The PDK used here is ASAP7 with modified .lib files: the timing, capacitance and power values were changed, while the .lef, .gds and wire RC files are unchanged. All results below are for the modified .lib, and differ from what the original PDK gives.

$ cat src/rtl/csr_trap_unit.sv
// csr_trap_unit: machine-mode CSR file with prioritised interrupt entry,
// MRET return and a 64-bit cycle counter.
module csr_trap_unit #(
    parameter int WIDTH       = 32,
    parameter bit VECTORED_EN = 1'b1,
    parameter bit MCYCLE_EN   = 1'b1
) (
    input  logic             clk,
    input  logic             rst_n,
    input  logic [11:0]      csr_addr_i,
    input  logic [WIDTH-1:0] csr_wdata,
    input  logic [1:0]       csr_op,
    input  logic             csr_reg_rd,
    input  logic [WIDTH-1:0] csr_pc,
    input  logic             is_mret,
    input  logic             irq_ext,
    input  logic             irq_timer,
    input  logic             irq_sw,
    output logic [WIDTH-1:0] csr_rdata,
    output logic             interrupt_sel,
    output logic             epc_taken,
    output logic [WIDTH-1:0] csr_epc
);
    localparam logic [11:0] ADDR_MSTATUS = 12'h300;
    localparam logic [11:0] ADDR_MIE     = 12'h304;
    localparam logic [11:0] ADDR_MTVEC   = 12'h305;
    localparam logic [11:0] ADDR_MEPC    = 12'h341;
    localparam logic [11:0] ADDR_MCAUSE  = 12'h342;
    localparam logic [11:0] ADDR_MIP     = 12'h344;
    localparam logic [11:0] ADDR_MCYCLE  = 12'hB00;
    localparam logic [11:0] ADDR_MCYCLEH = 12'hB80;

    logic             st_mie, st_mpie;
    logic [2:0]       ie, ip;  // {external, timer, software}
    logic [WIDTH-1:0] mtvec, mepc, mcause;
    logic [63:0]      mcycle;
    logic [WIDTH-1:0] mstatus_val, mie_val, mip_val, cur, op_res, base, target;
    logic [2:0]       pend;
    logic [3:0]       cause;
    logic             trap_req, wr;

    always_comb begin
        mstatus_val        = '0;
        mstatus_val[12:11] = 2'b11;
        mstatus_val[7]     = st_mpie;
        mstatus_val[3]     = st_mie;
        mie_val            = '0;
        mie_val[11]        = ie[2];
        mie_val[7]         = ie[1];
        mie_val[3]         = ie[0];
        mip_val            = '0;
        mip_val[11]        = ip[2];
        mip_val[7]         = ip[1];
        mip_val[3]         = ip[0];
    end

    always_comb begin
        case (csr_addr_i)
            ADDR_MSTATUS: cur = mstatus_val;
            ADDR_MIE:     cur = mie_val;
            ADDR_MTVEC:   cur = mtvec;
            ADDR_MEPC:    cur = mepc;
            ADDR_MCAUSE:  cur = mcause;
            ADDR_MIP:     cur = mip_val;
            ADDR_MCYCLE:  cur = MCYCLE_EN ? WIDTH'(mcycle[31:0]) : '0;
            ADDR_MCYCLEH: cur = MCYCLE_EN ? WIDTH'(mcycle[63:32]) : '0;
            default:      cur = '0;
        endcase
    end

    assign csr_rdata     = csr_reg_rd ? cur : '0;
    assign wr            = |csr_op;
    assign op_res        = (csr_op == 2'b01) ? csr_wdata :
                           (csr_op == 2'b10) ? (cur | csr_wdata) : (cur & ~csr_wdata);
    assign pend          = ip & ie;
    assign trap_req      = st_mie & |pend;
    // External beats software beats timer.
    assign cause         = pend[2] ? 4'd11 : pend[0] ? 4'd3 : 4'd7;
    assign base          = {mtvec[WIDTH-1:2], 2'b00};
    assign target        = (VECTORED_EN && mtvec[0]) ? base + (WIDTH'(cause) << 2) : base;
    assign interrupt_sel = trap_req | is_mret;

    // Trap and MRET updates are placed after the csr_op writes so they take priority.
    always_ff @(posedge clk or negedge rst_n) begin
        if (!rst_n) begin
            st_mie    <= 1'b0;
            st_mpie   <= 1'b0;
            ie        <= '0;
            ip        <= '0;
            mtvec     <= '0;
            mepc      <= '0;
            mcause    <= '0;
            epc_taken <= 1'b0;
            csr_epc   <= '0;
        end else begin
            ip <= {irq_ext, irq_timer, irq_sw};
            if (wr && csr_addr_i == ADDR_MSTATUS) begin
                st_mie  <= op_res[3];
                st_mpie <= op_res[7];
            end
            if (wr && csr_addr_i == ADDR_MIE)
                ie <= {op_res[11], op_res[7], op_res[3]};
            if (wr && csr_addr_i == ADDR_MTVEC)
                mtvec <= {op_res[WIDTH-1:2], 1'b0, op_res[0] & VECTORED_EN};
            if (wr && csr_addr_i == ADDR_MEPC)
                mepc <= {op_res[WIDTH-1:1], 1'b0};
            if (trap_req) begin
                mepc      <= {csr_pc[WIDTH-1:1], 1'b0};
                mcause    <= {1'b1, {(WIDTH-5){1'b0}}, cause};
                st_mpie   <= st_mie;
                st_mie    <= 1'b0;
                epc_taken <= 1'b1;
                csr_epc   <= target;
            end else if (is_mret) begin
                st_mie    <= st_mpie;
                st_mpie   <= 1'b1;
                epc_taken <= 1'b1;
                csr_epc   <= mepc;
            end else begin
                epc_taken <= 1'b0;
                csr_epc   <= '0;
            end
        end
    end

    always_ff @(posedge clk or negedge rst_n) begin
        if (!rst_n)
            mcycle <= '0;
        else if (!MCYCLE_EN)
            mcycle <= '0;
        else if (wr && csr_addr_i == ADDR_MCYCLE)
            mcycle[31:0] <= op_res[31:0];
        else if (wr && csr_addr_i == ADDR_MCYCLEH)
            mcycle[63:32] <= op_res[31:0];
        else
            mcycle <= mcycle + 64'd1;
    end
endmodule

$ cat config.mk
export PLATFORM = asap7
export DESIGN_NAME = csr_trap_unit
export DESIGN_NICKNAME = d
export VERILOG_FILES = /design/src/rtl/csr_trap_unit.sv
export SDC_FILE = /design/constraint.sdc
export NUM_CORES = 1
export LEC_CHECK = 0
export BUFFER_PORTS_ARGS = -buffer_cell BUFx2_ASAP7_75t_R
export CORE_MARGIN = 2.5
export CORE_UTILIZATION = 50
export CORNER = WC
export CTS_BUF_LIST = BUFx2_ASAP7_75t_R
export DETAILED_ROUTE_END_ITERATION = 6
export GPL_ROUTABILITY_DRIVEN = 0
export GPL_TIMING_DRIVEN = 0
export PLACE_DENSITY = 0.8
export SETUP_SLACK_MARGIN = 10.0
export SYNTH_ARGS = -nofsm -noshare
export SYNTH_HDL_FRONTEND = slang
export SYNTH_SLANG_ARGS = --single-unit
export WC_NLDM_LIB_FILES = /design/modified/asap7sc7p5t_AO_RVT_SS_nldm_211120.lib /design/modified/asap7sc7p5t_INVBUF_RVT_SS_nldm_220122.lib /design/modified/asap7sc7p5t_OA_RVT_SS_nldm_211120.lib /design/modified/asap7sc7p5t_SIMPLE_RVT_SS_nldm_211120.lib /design/modified/asap7sc7p5t_SEQ_RVT_SS_nldm_220123.lib
$ cat constraint.sdc
# times in ps, capacitances in fF
create_clock -name clk -period 676 [get_ports clk]
set_clock_uncertainty 20 [all_clocks]
set_input_delay 202.8 -clock clk [delete_from_list [all_inputs] [get_ports clk]]
set_output_delay 202.8 -clock clk [all_outputs]
set_load 5 [all_outputs]
$ cat asap7_excerpts/config.mk
# Some lines of asap7/config.mk
# A value set with ?= is a default, which the design's own settings replace.
export DONT_USE_CELLS          = *x1p*_ASAP7* *xp*_ASAP7*
export DONT_USE_CELLS          += SDF* ICG*
export MIN_ROUTING_LAYER       ?= M2
export MIN_CLK_ROUTING_LAYER   ?= M4
export MAX_ROUTING_LAYER       ?= M7
$ cat asap7_excerpts/tech.lef
# Some lines of asap7/lef/asap7_tech_1x_201209.lef
LAYER M2
  TYPE ROUTING ;
  DIRECTION HORIZONTAL ;
  WIDTH 0.018 ;
  PITCH 0.045 0.036 ;
END M2
LAYER M3
  TYPE ROUTING ;
  DIRECTION VERTICAL ;
  PITCH 0.036 ;
  WIDTH 0.018 ;
END M3
LAYER M4
  TYPE ROUTING ;
  DIRECTION HORIZONTAL ;
  PITCH 0.048 ;
  WIDTH 0.024 ;
END M4
LAYER M5
  TYPE ROUTING ;
  DIRECTION VERTICAL ;
  PITCH 0.048 ;
  WIDTH 0.024 ;
END M5
LAYER M6
  TYPE ROUTING ;
  DIRECTION HORIZONTAL ;
  PITCH 0.064 ;
  WIDTH 0.032 ;
END M6
LAYER M7
  TYPE ROUTING ;
  DIRECTION VERTICAL ;
  PITCH 0.064 ;
  WIDTH 0.032 ;
  TYPE ROUTING ;
  DIRECTION VERTICAL ;
END M7
# Some lines of asap7/lef/asap7sc7p5t_28_R_1x_220121a.lef
SITE asap7sc7p5t
  CLASS CORE ;
  SIZE 0.054 BY 0.270 ;
END asap7sc7p5t
$ cat asap7_excerpts/setRC.tcl
# Some lines of asap7/setRC.tcl
# kohm/um and fF/um, for estimates until the routed wires are extracted.
set_layer_rc -layer M2 -resistance 4.62311E-02 -capacitance 1.84542E-01
set_layer_rc -layer M3 -resistance 3.63251E-02 -capacitance 1.53955E-01
set_layer_rc -layer M4 -resistance 2.03083E-02 -capacitance 1.89434E-01
set_layer_rc -layer M5 -resistance 1.93005E-02 -capacitance 1.71593E-01
set_layer_rc -layer M6 -resistance 1.18619E-02 -capacitance 1.76146E-01
set_layer_rc -layer M7 -resistance 1.25311E-02 -capacitance 1.47030E-01
set_wire_rc -signal -resistance 3.23151E-02 -capacitance 1.73323E-01
set_wire_rc -clock -resistance 5.13971E-02 -capacitance 1.44549E-01
$ cat asap7_excerpts/modified/cells.lib
/* modified .lib: these are not the original PDK's values */
/* An excerpt, not the whole library; the values are the modified ones that the flow read. Cells:
   for some kinds of gate, the type with the most total area after synthesis of the first run. It
   also covers part of the worst setup path after layout of the first run. Some of that path's arcs
   have their delay table, with only the index points near the path's slews and loads. Of an arc's
   conditions, only those that set its delay on the path are kept. The other tables are samples, cut
   to their first index points. All files have the units and conditions of the first. Everything
   else is left out. */
/* /design/modified/asap7sc7p5t_AO_RVT_SS_nldm_211120.lib (modified) */
library (asap7sc7p5t_AO_RVT_SS_nldm_211120) {
  delay_model : table_lookup;
  capacitive_load_unit (1,ff);
  leakage_power_unit : "1pW";
  time_unit : "1ps";
  voltage_unit : "1V";
  nom_voltage : 0.63;
  lu_table_template (delay_template_7x7_x1) {
    variable_1 : input_net_transition;
    variable_2 : total_output_net_capacitance;
  }
  power_lut_template (power_template_7x7_x1) {
    variable_1 : input_transition_time;
    variable_2 : total_output_net_capacitance;
  }
  cell (AO21x1_ASAP7_75t_R) {
    area : 0.08748;
    leakage_power () {
      value : 1005.21;
    }
    pin (Y) {
      direction : output;
      function : "(A1 * A2) + (B)";
      max_capacitance : 46.08;
      internal_power () {
        related_pin : "B";
        when : "(!A1 * !A2)";
        rise_power (power_template_7x7_x1) {
          index_1 ("5, 10, 20");
          index_2 ("0.72, 1.44");
          values ( \
            "0.0842187, 0.0869815", \
            "0.0817792, 0.0846489", \
            "0.0772939, 0.079833" \
          );
        }
      }
    }
    pin (A1) {
      direction : input;
      capacitance : 0.658568;
    }
    pin (A2) {
      direction : input;
      capacitance : 0.676163;
    }
    pin (B) {
      direction : input;
      capacitance : 0.6773;
    }
  }
  cell (AOI21x1_ASAP7_75t_R) {
    area : 0.11664;
    pin (Y) {
      direction : output;
      function : "(!A1 * !B) + (!A2 * !B)";
      max_capacitance : 23.04;
      timing () {
        related_pin : "A2";
        timing_sense : negative_unate;
        timing_type : combinational;
        cell_rise (delay_template_7x7_x1) {
          index_1 ("5, 10, 20");
          index_2 ("1.44, 2.88");
          values ( \
            "20.6122, 30.3125", \
            "22.1299, 31.8634", \
            "24.8505, 34.6421" \
          );
        }
      }
    }
    pin (A1) {
      direction : input;
      capacitance : 1.3177;
    }
    pin (A2) {
      direction : input;
      capacitance : 1.13325;
    }
    pin (B) {
      direction : input;
      capacitance : 1.36493;
    }
  }
}
/* /design/modified/asap7sc7p5t_INVBUF_RVT_SS_nldm_220122.lib (modified) */
library (asap7sc7p5t_INVBUF_RVT_SS_nldm_211120) {
  lu_table_template (delay_template_7x7_x1) {
    variable_1 : input_net_transition;
    variable_2 : total_output_net_capacitance;
  }
  cell (BUFx2_ASAP7_75t_R) {
    area : 0.0729;
    leakage_power () {
      value : 1716.17;
    }
    pin (Y) {
      direction : output;
      function : "A";
      max_capacitance : 92.16;
    }
    pin (A) {
      direction : input;
      capacitance : 0.471045;
    }
  }
  cell (BUFx3_ASAP7_75t_R) {
    area : 0.08748;
    pin (Y) {
      direction : output;
      function : "A";
      max_capacitance : 92.16;
      timing () {
        related_pin : "A";
        timing_sense : positive_unate;
        timing_type : combinational;
        cell_rise (delay_template_7x7_x1) {
          index_1 ("40, 80");
          index_2 ("2.88, 5.76");
          values ( \
            "30.1005, 35.4322", \
            "37.9866, 43.4592" \
          );
        }
        cell_fall (delay_template_7x7_x1) {
          index_1 ("5, 10, 20, 40");
          index_2 ("1.44, 2.88");
          values ( \
            "19.8554, 22.5505", \
            "21.1456, 23.8548", \
            "24.0691, 26.781", \
            "29.6314, 32.3226" \
          );
        }
      }
    }
    pin (A) {
      direction : input;
      capacitance : 0.546568;
    }
  }
  cell (INVx1_ASAP7_75t_R) {
    area : 0.04374;
    leakage_power () {
      value : 940.52;
    }
    pin (Y) {
      direction : output;
      function : "!A";
      max_capacitance : 46.08;
      timing () {
        related_pin : "A";
        timing_sense : negative_unate;
        timing_type : combinational;
        cell_rise (delay_template_7x7_x1) {
          index_1 ("5, 10, 20");
          index_2 ("0.72, 1.44, 2.88");
          values ( \
            "8.34627, 12.2836, 20.0581", \
            "9.83262, 13.7971, 21.5805", \
            "12.7764, 16.8242, 24.6251" \
          );
        }
      }
    }
    pin (A) {
      direction : input;
      capacitance : 0.671369;
    }
  }
}
/* /design/modified/asap7sc7p5t_OA_RVT_SS_nldm_211120.lib (modified) */
library (asap7sc7p5t_OA_RVT_SS_nldm_211120) {
  lu_table_template (delay_template_7x7_x1) {
    variable_1 : input_net_transition;
    variable_2 : total_output_net_capacitance;
  }
  power_lut_template (power_template_7x7_x1) {
    variable_1 : input_transition_time;
    variable_2 : total_output_net_capacitance;
  }
  cell (OA21x2_ASAP7_75t_R) {
    area : 0.10206;
    leakage_power () {
      value : 2096.37;
    }
    pin (Y) {
      direction : output;
      function : "(A1 * B) + (A2 * B)";
      max_capacitance : 92.16;
      timing () {
        related_pin : "B";
        timing_sense : positive_unate;
        timing_type : combinational;
        when : "(A1 * !A2)";
        cell_fall (delay_template_7x7_x1) {
          index_1 ("20, 40");
          index_2 ("1.44, 2.88");
          values ( \
            "31.2918, 35.9175", \
            "38.4378, 43.1075" \
          );
        }
      }
      internal_power () {
        related_pin : "B";
        when : "(!A1 * A2)";
        rise_power (power_template_7x7_x1) {
          index_1 ("5, 10");
          index_2 ("1.44, 2.88, 5.76");
          values ( \
            "0.121136, 0.126457, 0.131415", \
            "0.119441, 0.124575, 0.129618" \
          );
        }
      }
    }
    pin (A1) {
      direction : input;
      capacitance : 0.425794;
    }
    pin (A2) {
      direction : input;
      capacitance : 0.450627;
    }
    pin (B) {
      direction : input;
      capacitance : 0.441235;
    }
  }
}
/* /design/modified/asap7sc7p5t_SIMPLE_RVT_SS_nldm_211120.lib (modified) */
library (asap7sc7p5t_SIMPLE_RVT_SS_nldm_211120) {
  lu_table_template (delay_template_7x7_x1) {
    variable_1 : input_net_transition;
    variable_2 : total_output_net_capacitance;
  }
  cell (AND3x1_ASAP7_75t_R) {
    area : 0.08748;
    leakage_power () {
      value : 1070.54;
    }
    pin (Y) {
      direction : output;
      function : "(A * B * C)";
      max_capacitance : 46.08;
      timing () {
        related_pin : "A";
        timing_sense : positive_unate;
        timing_type : combinational;
        cell_rise (delay_template_7x7_x1) {
          index_1 ("5, 10");
          index_2 ("0.72, 1.44");
          values ( \
            "27.8322, 32.8953", \
            "28.8828, 33.916" \
          );
        }
      }
    }
    pin (A) {
      direction : input;
      capacitance : 0.466368;
    }
    pin (B) {
      direction : input;
      capacitance : 0.434463;
    }
    pin (C) {
      direction : input;
      capacitance : 0.433792;
    }
  }
  cell (MAJx2_ASAP7_75t_R) {
    area : 0.13122;
    leakage_power () {
      value : 3067.34;
    }
    pin (Y) {
      direction : output;
      function : "(A * B) + (A * C) + (B * C)";
      max_capacitance : 92.16;
      timing () {
        related_pin : "A";
        timing_sense : positive_unate;
        timing_type : combinational;
        cell_rise (delay_template_7x7_x1) {
          index_1 ("5, 10, 20");
          index_2 ("1.44, 2.88");
          values ( \
            "37.7349, 44.7434", \
            "39.5501, 46.5391", \
            "43.3547, 50.3283" \
          );
        }
      }
    }
    pin (A) {
      direction : input;
      capacitance : 0.528086;
    }
    pin (B) {
      direction : input;
      capacitance : 0.993918;
    }
    pin (C) {
      direction : input;
      capacitance : 0.83849;
    }
  }
  cell (NAND2x1_ASAP7_75t_R) {
    area : 0.08748;
    leakage_power () {
      value : 785.323;
    }
    pin (Y) {
      direction : output;
      function : "(!A) + (!B)";
      max_capacitance : 46.08;
      timing () {
        related_pin : "A";
        timing_sense : negative_unate;
        timing_type : combinational;
        cell_rise (delay_template_7x7_x1) {
          index_1 ("5, 10, 20");
          index_2 ("0.72, 1.44");
          values ( \
            "9.66157, 12.7251", \
            "10.7228, 13.8127", \
            "13.0062, 16.0773" \
          );
        }
      }
    }
    pin (A) {
      direction : input;
      capacitance : 0.897152;
    }
    pin (B) {
      direction : input;
      capacitance : 0.896711;
    }
  }
  cell (NOR2x1_ASAP7_75t_R) {
    area : 0.08748;
    leakage_power () {
      value : 1298.43;
    }
    pin (Y) {
      direction : output;
      function : "(!A * !B)";
      max_capacitance : 46.08;
      timing () {
        related_pin : "A";
        timing_sense : negative_unate;
        timing_type : combinational;
        cell_rise (delay_template_7x7_x1) {
          index_1 ("5, 10, 20");
          index_2 ("0.72, 1.44");
          values ( \
            "12.1319, 16.1775", \
            "13.5518, 17.6274", \
            "16.0099, 20.116" \
          );
        }
      }
    }
    pin (A) {
      direction : input;
      capacitance : 0.987215;
    }
    pin (B) {
      direction : input;
      capacitance : 1.00344;
    }
  }
  cell (OR2x2_ASAP7_75t_R) {
    area : 0.08748;
    pin (Y) {
      direction : output;
      function : "(A) + (B)";
      max_capacitance : 92.16;
      timing () {
        related_pin : "A";
        timing_sense : positive_unate;
        timing_type : combinational;
        cell_fall (delay_template_7x7_x1) {
          index_1 ("20, 40, 80");
          index_2 ("1.44, 2.88");
          values ( \
            "29.5588, 33.4869", \
            "33.2126, 37.1156", \
            "39.078, 43.1951" \
          );
        }
      }
    }
    pin (A) {
      direction : input;
      capacitance : 0.491955;
    }
    pin (B) {
      direction : input;
      capacitance : 0.506294;
    }
  }
  cell (OR3x1_ASAP7_75t_R) {
    area : 0.08748;
    leakage_power () {
      value : 913.322;
    }
    pin (Y) {
      direction : output;
      function : "(A) + (B) + (C)";
      max_capacitance : 46.08;
    }
    pin (A) {
      direction : input;
      capacitance : 0.571146;
    }
    pin (B) {
      direction : input;
      capacitance : 0.531339;
    }
    pin (C) {
      direction : input;
      capacitance : 0.531881;
    }
  }
  cell (OR5x1_ASAP7_75t_R) {
    area : 0.11664;
    pin (Y) {
      direction : output;
      function : "(A) + (B) + (C) + (D) + (E)";
      max_capacitance : 46.08;
      timing () {
        related_pin : "C";
        timing_sense : positive_unate;
        timing_type : combinational;
        cell_fall (delay_template_7x7_x1) {
          index_1 ("5, 10, 20, 40");
          index_2 ("1.44, 2.88");
          values ( \
            "55.7441, 64.1386", \
            "56.5191, 64.9228", \
            "57.8959, 66.2744", \
            "60.4499, 68.8346" \
          );
        }
      }
    }
    pin (A) {
      direction : input;
      capacitance : 0.50238;
    }
    pin (B) {
      direction : input;
      capacitance : 0.452129;
    }
    pin (C) {
      direction : input;
      capacitance : 0.450522;
    }
    pin (D) {
      direction : input;
      capacitance : 0.451853;
    }
    pin (E) {
      direction : input;
      capacitance : 0.490537;
    }
  }
  cell (TIEHIx1_ASAP7_75t_R) {
    area : 0.04374;
    leakage_power () {
      value : 1.34294;
    }
    pin (H) {
      direction : output;
      function : "1";
    }
  }
  cell (XOR2x2_ASAP7_75t_R) {
    area : 0.16038;
    leakage_power () {
      value : 2139.49;
    }
    pin (Y) {
      direction : output;
      function : "(A * !B) + (!A * B)";
      max_capacitance : 92.16;
      timing () {
        related_pin : "A";
        timing_sense : positive_unate;
        timing_type : combinational;
        when : "!B";
        cell_rise (delay_template_7x7_x1) {
          index_1 ("5, 10, 20");
          index_2 ("1.44, 2.88, 5.76");
          values ( \
            "25.5933, 30.3238, 38.4745", \
            "26.7218, 31.4422, 39.5871", \
            "28.6659, 33.3861, 41.5179" \
          );
        }
      }
    }
    pin (A) {
      direction : input;
      capacitance : 0.948926;
    }
    pin (B) {
      direction : input;
      capacitance : 1.00929;
    }
  }
}
/* /design/modified/asap7sc7p5t_SEQ_RVT_SS_nldm_220123.lib (modified) */
library (asap7sc7p5t_SEQ_RVT_SS_nldm_220123) {
  lu_table_template (delay_template_7x7) {
    variable_1 : input_net_transition;
    variable_2 : total_output_net_capacitance;
  }
  power_lut_template (passive_power_template_7x1) {
    variable_1 : input_transition_time;
  }
  cell (DFFASRHQNx1_ASAP7_75t_R) {
    area : 0.37908;
    leakage_power () {
      value : 2722.99;
    }
    pin (QN) {
      direction : output;
      function : "IQN";
      max_capacitance : 46.08;
      timing () {
        related_pin : "CLK";
        timing_sense : non_unate;
        timing_type : rising_edge;
        cell_rise (delay_template_7x7) {
          index_1 ("5, 10");
          index_2 ("0.72, 1.44");
          values ( \
            "64.8535, 71.846", \
            "66.4377, 73.4428" \
          );
        }
      }
    }
    pin (CLK) {
      direction : input;
      capacitance : 0.512099;
      internal_power () {
        when : "(!D * !RESETN * !SETN * !QN)";
        rise_power (passive_power_template_7x1) {
          index_1 ("5, 10, 20");
          values ( \
            "0.131606, 0.130632, 0.129088" \
          );
        }
      }
    }
    pin (D) {
      direction : input;
      capacitance : 0.622817;
    }
    pin (RESETN) {
      direction : input;
      capacitance : 0.830749;
    }
    pin (SETN) {
      direction : input;
      capacitance : 1.21116;
    }
    ff (IQN,IQNN) {
      clear : "!SETN";
      clocked_on : "CLK";
      next_state : "!D";
      preset : "!RESETN";
    }
  }
}
The following results are with the modified .lib, not the original.
# --- Cells and area after synthesis of the first run, for the excerpt's cell types ---
synth_cells_by_type:
  columns: ["cell", "count", "total_area_um2"]
  rows:
  - ["DFFASRHQNx1", 169, 64.065]
  - ["OA21x2", 130, 13.268]
  - ["AO21x1", 127, 11.110]
  - ["BUFx2", 119, 8.675]
  - ["OR3x1", 93, 8.136]
  - ["INVx1", 147, 6.430]
  - ["NOR2x1", 63, 5.511]
  - ["XOR2x2", 33, 5.293]
  - ["AND3x1", 56, 4.899]
  - ["OR2x2", 49, 4.287]
  - ["NAND2x1", 47, 4.112]
  - ["AOI21x1", 30, 3.499]
  - ["OR5x1", 15, 1.750]
  - ["MAJx2", 1, 0.131]
  - ["BUFx3", 1, 0.087]
  - ["TIEHIx1", 1, 0.044]
  - ["other types (24)", 362, 45.242]
  - ["all cells", 1443, 186.537]

# --- Slew, load and delay along the final worst setup path of the first run ---
# Extracted parasitics: loads include the wires, and delays are computed at the effective capacitance, not at the whole load.
layout_launch:
  kind: "input to output"
  port_arrival_ps: 202.8
layout_path_arcs:
  columns: ["cell", "arc", "edges", "input_wire_delay_ps", "in_slew_ps", "fanout", "load_cap_fF", "arc_delay_ps", "out_arrival_ps"]
  rows:
  - ["BUFx6f", "A->Y", "fall->fall", 0.1, 0.4, 3, 4.02, 18.2, 221.1]
  - ["OR5x1", "C->Y", "fall->fall", 0.3, 11.8, 2, 1.66, 58.0, 279.5]
  - ["OR2x2", "A->Y", "fall->fall", 0.2, 27.5, 3, 2.20, 32.9, 312.6]
  - ["BUFx3", "A->Y", "fall->fall", 0.1, 16.2, 2, 2.48, 24.9, 337.5]
  - ["BUFx6f", "A->Y", "fall->fall", 0.1, 12.8, 3, 2.72, 20.8, 358.4]
  - ["OA33x2", "B2->Y", "fall->fall", 0.6, 9.8, 2, 1.40, 59.9, 418.9]
  - ["OA21x2", "B->Y", "fall->fall", 0.2, 27.3, 1, 1.30, 33.4, 452.4]
  - ["AOI21x1", "A2->Y", "fall->rise", 0.1, 18.3, 1, 1.54, 25.0, 477.6]
  - ["BUFx3", "A->Y", "rise->rise", 0.3, 55.1, 1, 5.38, 37.4, 515.2]
layout_path_end:
  arrival_time_ps: 516.0
  required_time_ps: 453.2
  setup_slack_ps: -62.8

The following results are with the modified .lib, not the original.
==> results of run 1 <==
[state kept, by name, indices dropped and copies added (netlist names)]
| signal | count |
|---|---|
| ie | 3 |
| mcause | 3 |
| ip | 3 |
| st_mie | 1 |
| mcycle | 64 |
| st_mpie | 1 |
| csr_epc | 31 |
| mepc | 31 |
| epc_taken | 1 |
| mtvec | 31 |
[power breakdown]
group	internal [uW]	switching, uW
Sequential	146	23.0
Combinational	97.8	137
Clock	22.5	106
[worst max-delay path: cells and delay by family]
kind / cells / cell delay, ps
AO/OA/AOI/OAI: 3 / 118
buffers and inverters: 4 / 101
AND/OR/NAND/NOR: 2 / 91
[cell type report]
| class | count | area [sq um] |
|---|---|---|
| inverter | 147 | 6.576 |
| timing repair buffer | 209 | 20.57 |
| clock buffer | 18 | 1.312 |
| clock inverter | 14 | 2.245 |
| tie | 170 | 7.436 |
| buffer | 122 | 10.88 |
| fill | 1864 | 137.4 |
| tap | 140 | 4.082 |
| multi-input combinational | 1004 | 108.8 |
| sequential | 169 | 64.06 |
[final timing paths]
path / from / to / slack (ps) / cells past startpoint
worst min register to register: mcause[1] / mcause[1] / 54 / 1
worst max-delay path: csr_addr_i[4] / csr_rdata[7] / -63 / 9
worst max register to register: mcycle[1] / mcycle[41] / 104 / 8
max in group asynchronous: rst_n / mcycle[57] / 410 / 2
worst min-delay path: irq_timer / ip[1] / 52 / 1
min in group asynchronous: rst_n / csr_epc[6] / 68 / 1
[cell families after synthesis]
logic type               count (synthesis)
adder cells (fa/ha/maj)                  1
buffers and inverters                  269
other                                    2
AND/OR/NAND/NOR                        470
XOR/XNOR                                52
AO/OA/AOI/OAI                          480
flip-flops                             169
[through the flow]
| stage | std cells | setup WS, ps | power, uW | TNS (ps) |
|---|---|---|---|---|
| after detailed placement | 1893 | -109.8 | 399.9 | -2653 |
| after CTS | 1977 | -56.06 | 526.7 | -1080 |
| final | 1993 | -62.79 | 534.3 | -1284 |
| after global placement | 1891 | -108.1 | 396.4 | -6180 |
| after floorplan | 1611 | -49.62 | 346.1 | -413.4 |
| after global routing | 1993 | -64.35 | 550.0 | -1335 |
[repair_timing]
item / in CTS / in global routing
endpoints found under the setup margin: 33 / 33
gates cloned: 5 / 0
pin swaps: 51 / 39
resized for setup: 123 / 26
setup buffers: 47 / 18
[Yosys cell counts (47+ instances only)]
library cell and count:
NOR2x1 63, OR2x2 49, AND3x1 56, OA21x2 130, INVx1 147, OR4x1 66, NAND2x1 47, OR3x1 93
DFFASRHQNx1 169, AND2x2 51, BUFx2 119, AO21x1 127
[per-layer routing]
| layer | part of all wire | vias up | track usage |
|---|---|---|---|
| M2 | 0.26 | 9289 | 0.2566 |
| M3 | 0.47 | 2193 | 0.2600 |
| M7 | 0.0014 | - | 0 |
| M1 | - | 5821 | - |
| M5 | 0.083 | 25 | 0.05799 |
| M4 | 0.18 | 380 | 0.05143 |
| M6 | 0.0030 | 2 | 0 |
==> results.cfg, run 1 <==
[synth]
synth_comb_area_leader = compound AO/OA/AOI/OAI gates
async_flop_share = 1.000
yosysWarnings = 1
yosys.area_share.simple = 0.2348
synth-compound-area-share = 0.2929
synth-xor-area-share = 0.04471
synth_ff_type = DFFASRHQNx1
ys_ff_latch = 169
yosysTopAreaCell = DFFASRHQNx1
synth_area_sq_um = 186.5
syn_area_per_cell_sq_um = 0.1293
synthAdderAreaFrac = 0.0007035
yosys.cell_types.count = 40
syn_inst = 1443
synth_top_area_frac = 0.3434
ys_seq_area_frac = 0.3434
ys_top_cells_by_area = DFFASRHQNx1 34%, OA21x2 7.1%, AO21x1 6.0%

[final_layout]
final_common_cell = BUFx2
diodes = 0
stdcell_area_sq_um = 225.9
drive_gt1_frac = 0.3967
mostFrequentLayoutCells = 215 x BUFx2, 169 x DFFASRHQNx1, 169 x TIEHIx1, 143 x INVx1, 130 x OA21x2
fin_util = 0.6219
nNetsFinal = 1925
area_growth_pct = 21.13

[timing]
setup_viol = 32
slew_violations = 0
maxSlewHeadroom = 0.4747
rsz0062_at_grt = yes
finalHoldViolCount = 0
fin_crit_ps = 738.8
worstMarginPinSlew_ps = 168.1
finalWorstSetupSlack_ps = -62.79
period_share = 1.093
hold_ws_ps = 51.65
fmax_ghz = 1.354

[worst_setup_path]
crit_path_end_kind = output pin
crit_fanout = 3
slowest_delay_ps = 60
path_class = in2out
slowest_stage = OA33x2
crit_path_cell_trace = BUFx6f -> OR5x1 -> OR2x2 -> BUFx3 -> BUFx6f -> OA33x2 -> OA21x2 -> AOI21x1 -> BUFx3
startpoint_type = input port
cp.required_ps = 453
worstPathArrival_ps = 516

[floorplanning]
num_io_pins = 151
die_h_um = 24.32
row_count = 70
die_x_um = 24.32
core_area_sq_um = 363.3
initial_core_util = 0.5134
die_area_sq_um = 591.2

[drt]
num_vias = 17710
via_per_inst = 8.886
drt_iter0_drc = 489
remaining_drc_errors = 0
route.m3.wl_um = 3065
route.detailed.wl_per_inst_um = 3.302
dr_wl_m4_um = 1196
finalWirelength_um = 6580
ant_nets = 0
drt-m2-wl_um = 1742
first_pass_iters = 4

[power_and_ir_drop]
power_leakage_uw = 2.322
powerDensity_nw_per_um2 = 2365
peakVddDrop_mv = 1.020

[job]
max-cap-violations = 0

[grt]
grt_pass1_vias = 14840
grt_pass1_wl_um = 9203
grt_max_degree = 77
grt-ovfl-total = 0
grt_use_total = 0.1279

[place]
dp_hpwl_um = 5073
port_buffers = 140
place_area_sq_um = 211.1

[cts]
hold_buffers = 0
cts_sinks = 169
clk_pin_slew_worst_paths_ps = 71
cts_root_buffer = BUFx2
cts_buffer_depth = 2
htree_num_levels = 4
clkLatencyLatePin_ps = 119
numCtsBuffers = 17
cts_tree = done

[status]
violations = negative setup slack
status = finished, violations left

[min_path]
min_path_type = in2reg
No activity file was read; power rests on OpenSTA's default activity.
==> inputs of run 2 (changes only) <==
--- a/config.mk
+++ b/config.mk
@@ -5,7 +5,7 @@
 export SDC_FILE = /design/constraint.sdc
 export NUM_CORES = 1
 export LEC_CHECK = 0
-export BUFFER_PORTS_ARGS = -buffer_cell BUFx2_ASAP7_75t_R
+export BUFFER_PORTS_ARGS = -buffer_cell BUFx4_ASAP7_75t_R
 export CORE_MARGIN = 2.5
 export CORE_UTILIZATION = 50
 export CORNER = WC
The following results are with the modified .lib, not the original.
==> run 2 against run 1 <==
The run still ends with negative setup slack unresolved. Flip-flop and latch count unchanged. Critical path depth unchanged. Worst hold slack improved by 2.2 ps. Non-clock buffer count increased by 4. Sequential power about the same. Register-to-register slack improved by 2 ps. Power decreased by 0.15%. Largest cell class unchanged.
==> results.cfg, run 2 (synthesis gave the netlist of run 1 again) <==
[status]
status = finished, violations left
violations = negative setup slack

[power_and_ir_drop]
peakVddDrop_mv = 1.274
powerDensity_nw_per_um2 = 2332
power_leakage_uw = 2.399

[cts]
cts_root_buffer = BUFx2
hold_buffers = 0
cts_tree = done
clk_pin_slew_worst_paths_ps = 69
cts_buffer_depth = 2
numCtsBuffers = 17
clkLatencyLatePin_ps = 118
cts_sinks = 169
htree_num_levels = 4

[floorplanning]
row_count = 70
die_h_um = 24.32
die_area_sq_um = 591.2
die_x_um = 24.32
core_area_sq_um = 363.3
num_io_pins = 151
initial_core_util = 0.5134

[worst_setup_path]
path_class = in2out
r2r-end = mcycle[41]
slowest_stage = OR5x1
worstPathArrival_ps = 520
crit_path_end_kind = output pin
path_buf_inv = 4
reg2reg_depth = 9
cp.required_ps = 453
crit_path_cell_trace = BUFx12f -> OR5x1 -> OR2x2 -> OR3x1 -> BUFx6f -> BUFx12f -> OA222x2 -> AOI21x1 -> BUFx6f
startpoint_type = input port
slowest_delay_ps = 62
reg2reg_setup_slack_ps = 106
r2r-start = mcycle[0]
cp_top_family = simple AND/OR/NAND/NOR gates
crit_fanout = 6

[timing]
worstMarginPinSlew_ps = 152.1
tns_ps = -1359
slew_violations = 0
fin_crit_ps = 743.2
finalHoldViolCount = 0
period_share = 1.099
finalWorstSetupSlack_ps = -67.20
setup_viol = 32
maxSlewHeadroom = 0.5247
fmax_ghz = 1.346
rsz0062_at_grt = yes

[min_path]
hold_depth = 1
worstHoldStart = mcause[1]
min_path_type = reg2reg
min_delay_worst_endpoint = mcause[1]

[final_layout]
area_growth_pct = 22.66
mostFrequentLayoutCells = 169 x DFFASRHQNx1, 169 x TIEHIx1, 143 x INVx1, 130 x OA21x2, 127 x AO21x1
instances_no_fill = 1996
stdcell_area_sq_um = 228.8
drive_gt1_frac = 0.3960
largest_register_ffs = 64
nNetsFinal = 1929
fill_cells = 1809
regMostFlops = mcycle
diodes = 0

[drt]
ant_nets = 0
remaining_drc_errors = 0
first_pass_iters = 4
drt_iter0_drc = 504
num_vias = 17610
route.detailed.wl_per_inst_um = 3.287
via_per_inst = 8.823
finalWirelength_um = 6560

[place]
dpl.cell_count = 1893
port_buffers = 140
place_area_sq_um = 215.2
dp_hpwl_um = 5075

[grt]
grt_max_degree = 71
grt-ovfl-total = 0
grt_pass1_vias = 14810
grt_use_total = 0.1273
grt_pass1_wl_um = 9182

[job]
max-cap-violations = 0
[run 2: cell types whose count changed in the layout (fill, tap and decap cells not counted), sizes merged]
cell / previous run / this run
BUF: 349 / 353
CKINVDC: 4 / 2
INV: 157 / 158
[run 2: worst max path at each step]
stage	startpoint	end	slack [ps]	cells past startpoint
finish	csr_addr_i[5]	csr_rdata[9]	-67	9
global route	csr_addr_i[5]	csr_rdata[9]	-66	9
CTS	csr_addr_i[4]	csr_rdata[9]	-57	9
detailed placement	csr_addr_i[3]	csr_rdata[11]	-115	9
global placement	csr_addr_i[3]	csr_rdata[13]	-114	8
floorplan	csr_addr_i[0]	csr_rdata[11]	-50	8
[run 2: area by class of cell]
type,count,area [sq um],share of cell area
Buffer,122,10.64,0.04652
Clock buffer,18,1.312,0.005735
Clock inverter,13,1.604,0.007009
Inverter,147,6.576,0.02874
Multi-Input combinational cell,1004,108.7,0.4750
Sequential cell,169,64.06,0.2800
Tap cell,140,4.082,0.01784
Tie cell,170,7.436,0.03250
Timing Repair Buffer,213,24.41,0.1067
[run 2: through the flow]
stage          hold slack, ps  utilization  worst slack (ps)  total power, uW
6_report                53.89       0.6297            -67.20            533.5
5_1_grt                 51.94       0.6297            -65.72            549.6
4_1_cts                 50.27       0.6244            -56.91            526.2
3_5_place_dp            50.94       0.5922            -114.6            406.8
3_3_place_gp            50.15       0.5896            -114.2            403.0
2_1_floorplan           41.25            -            -49.62            346.1
[run 2: per-layer routing]
metal	GRT usage	wire length (um)	share of wire
M2	0.2542	1713	0.26
M5	0.05631	482	0.073
M7	0.001424	8	0.0012
M6	0.0001029	15	0.0023
M3	0.2571	3104	0.47
M4	0.05483	1235	0.19
[run 2: worst reg2reg max path: stages, from the launching register on]
cell and delay, ps:
DFFASRHQNx1 89, BUFx6f 30, OR4x1 68, OR4x1 62, OR4x1 60, BUFx6f 33
OR3x1 48, OR4x1 46, AO32x1 55, AOI211x1 27
[run 2: what timing repair did]
action                     4_1_cts  5_1_grt
setup buffers                   55       16
resized for setup              120       10
pin swaps                       46       26
setup endpoints to repair       33       33
gates cloned                     1        0
[run 2: report_power, final]
part | switching (uW) | internal (uW) | leakage, uW
sequential | 22.9 | 146 | 0.285
combinational | 137 | 104 | 2.07
clock | 100 | 20.4 | 0.0409
total | 260 | 271 | 2.40
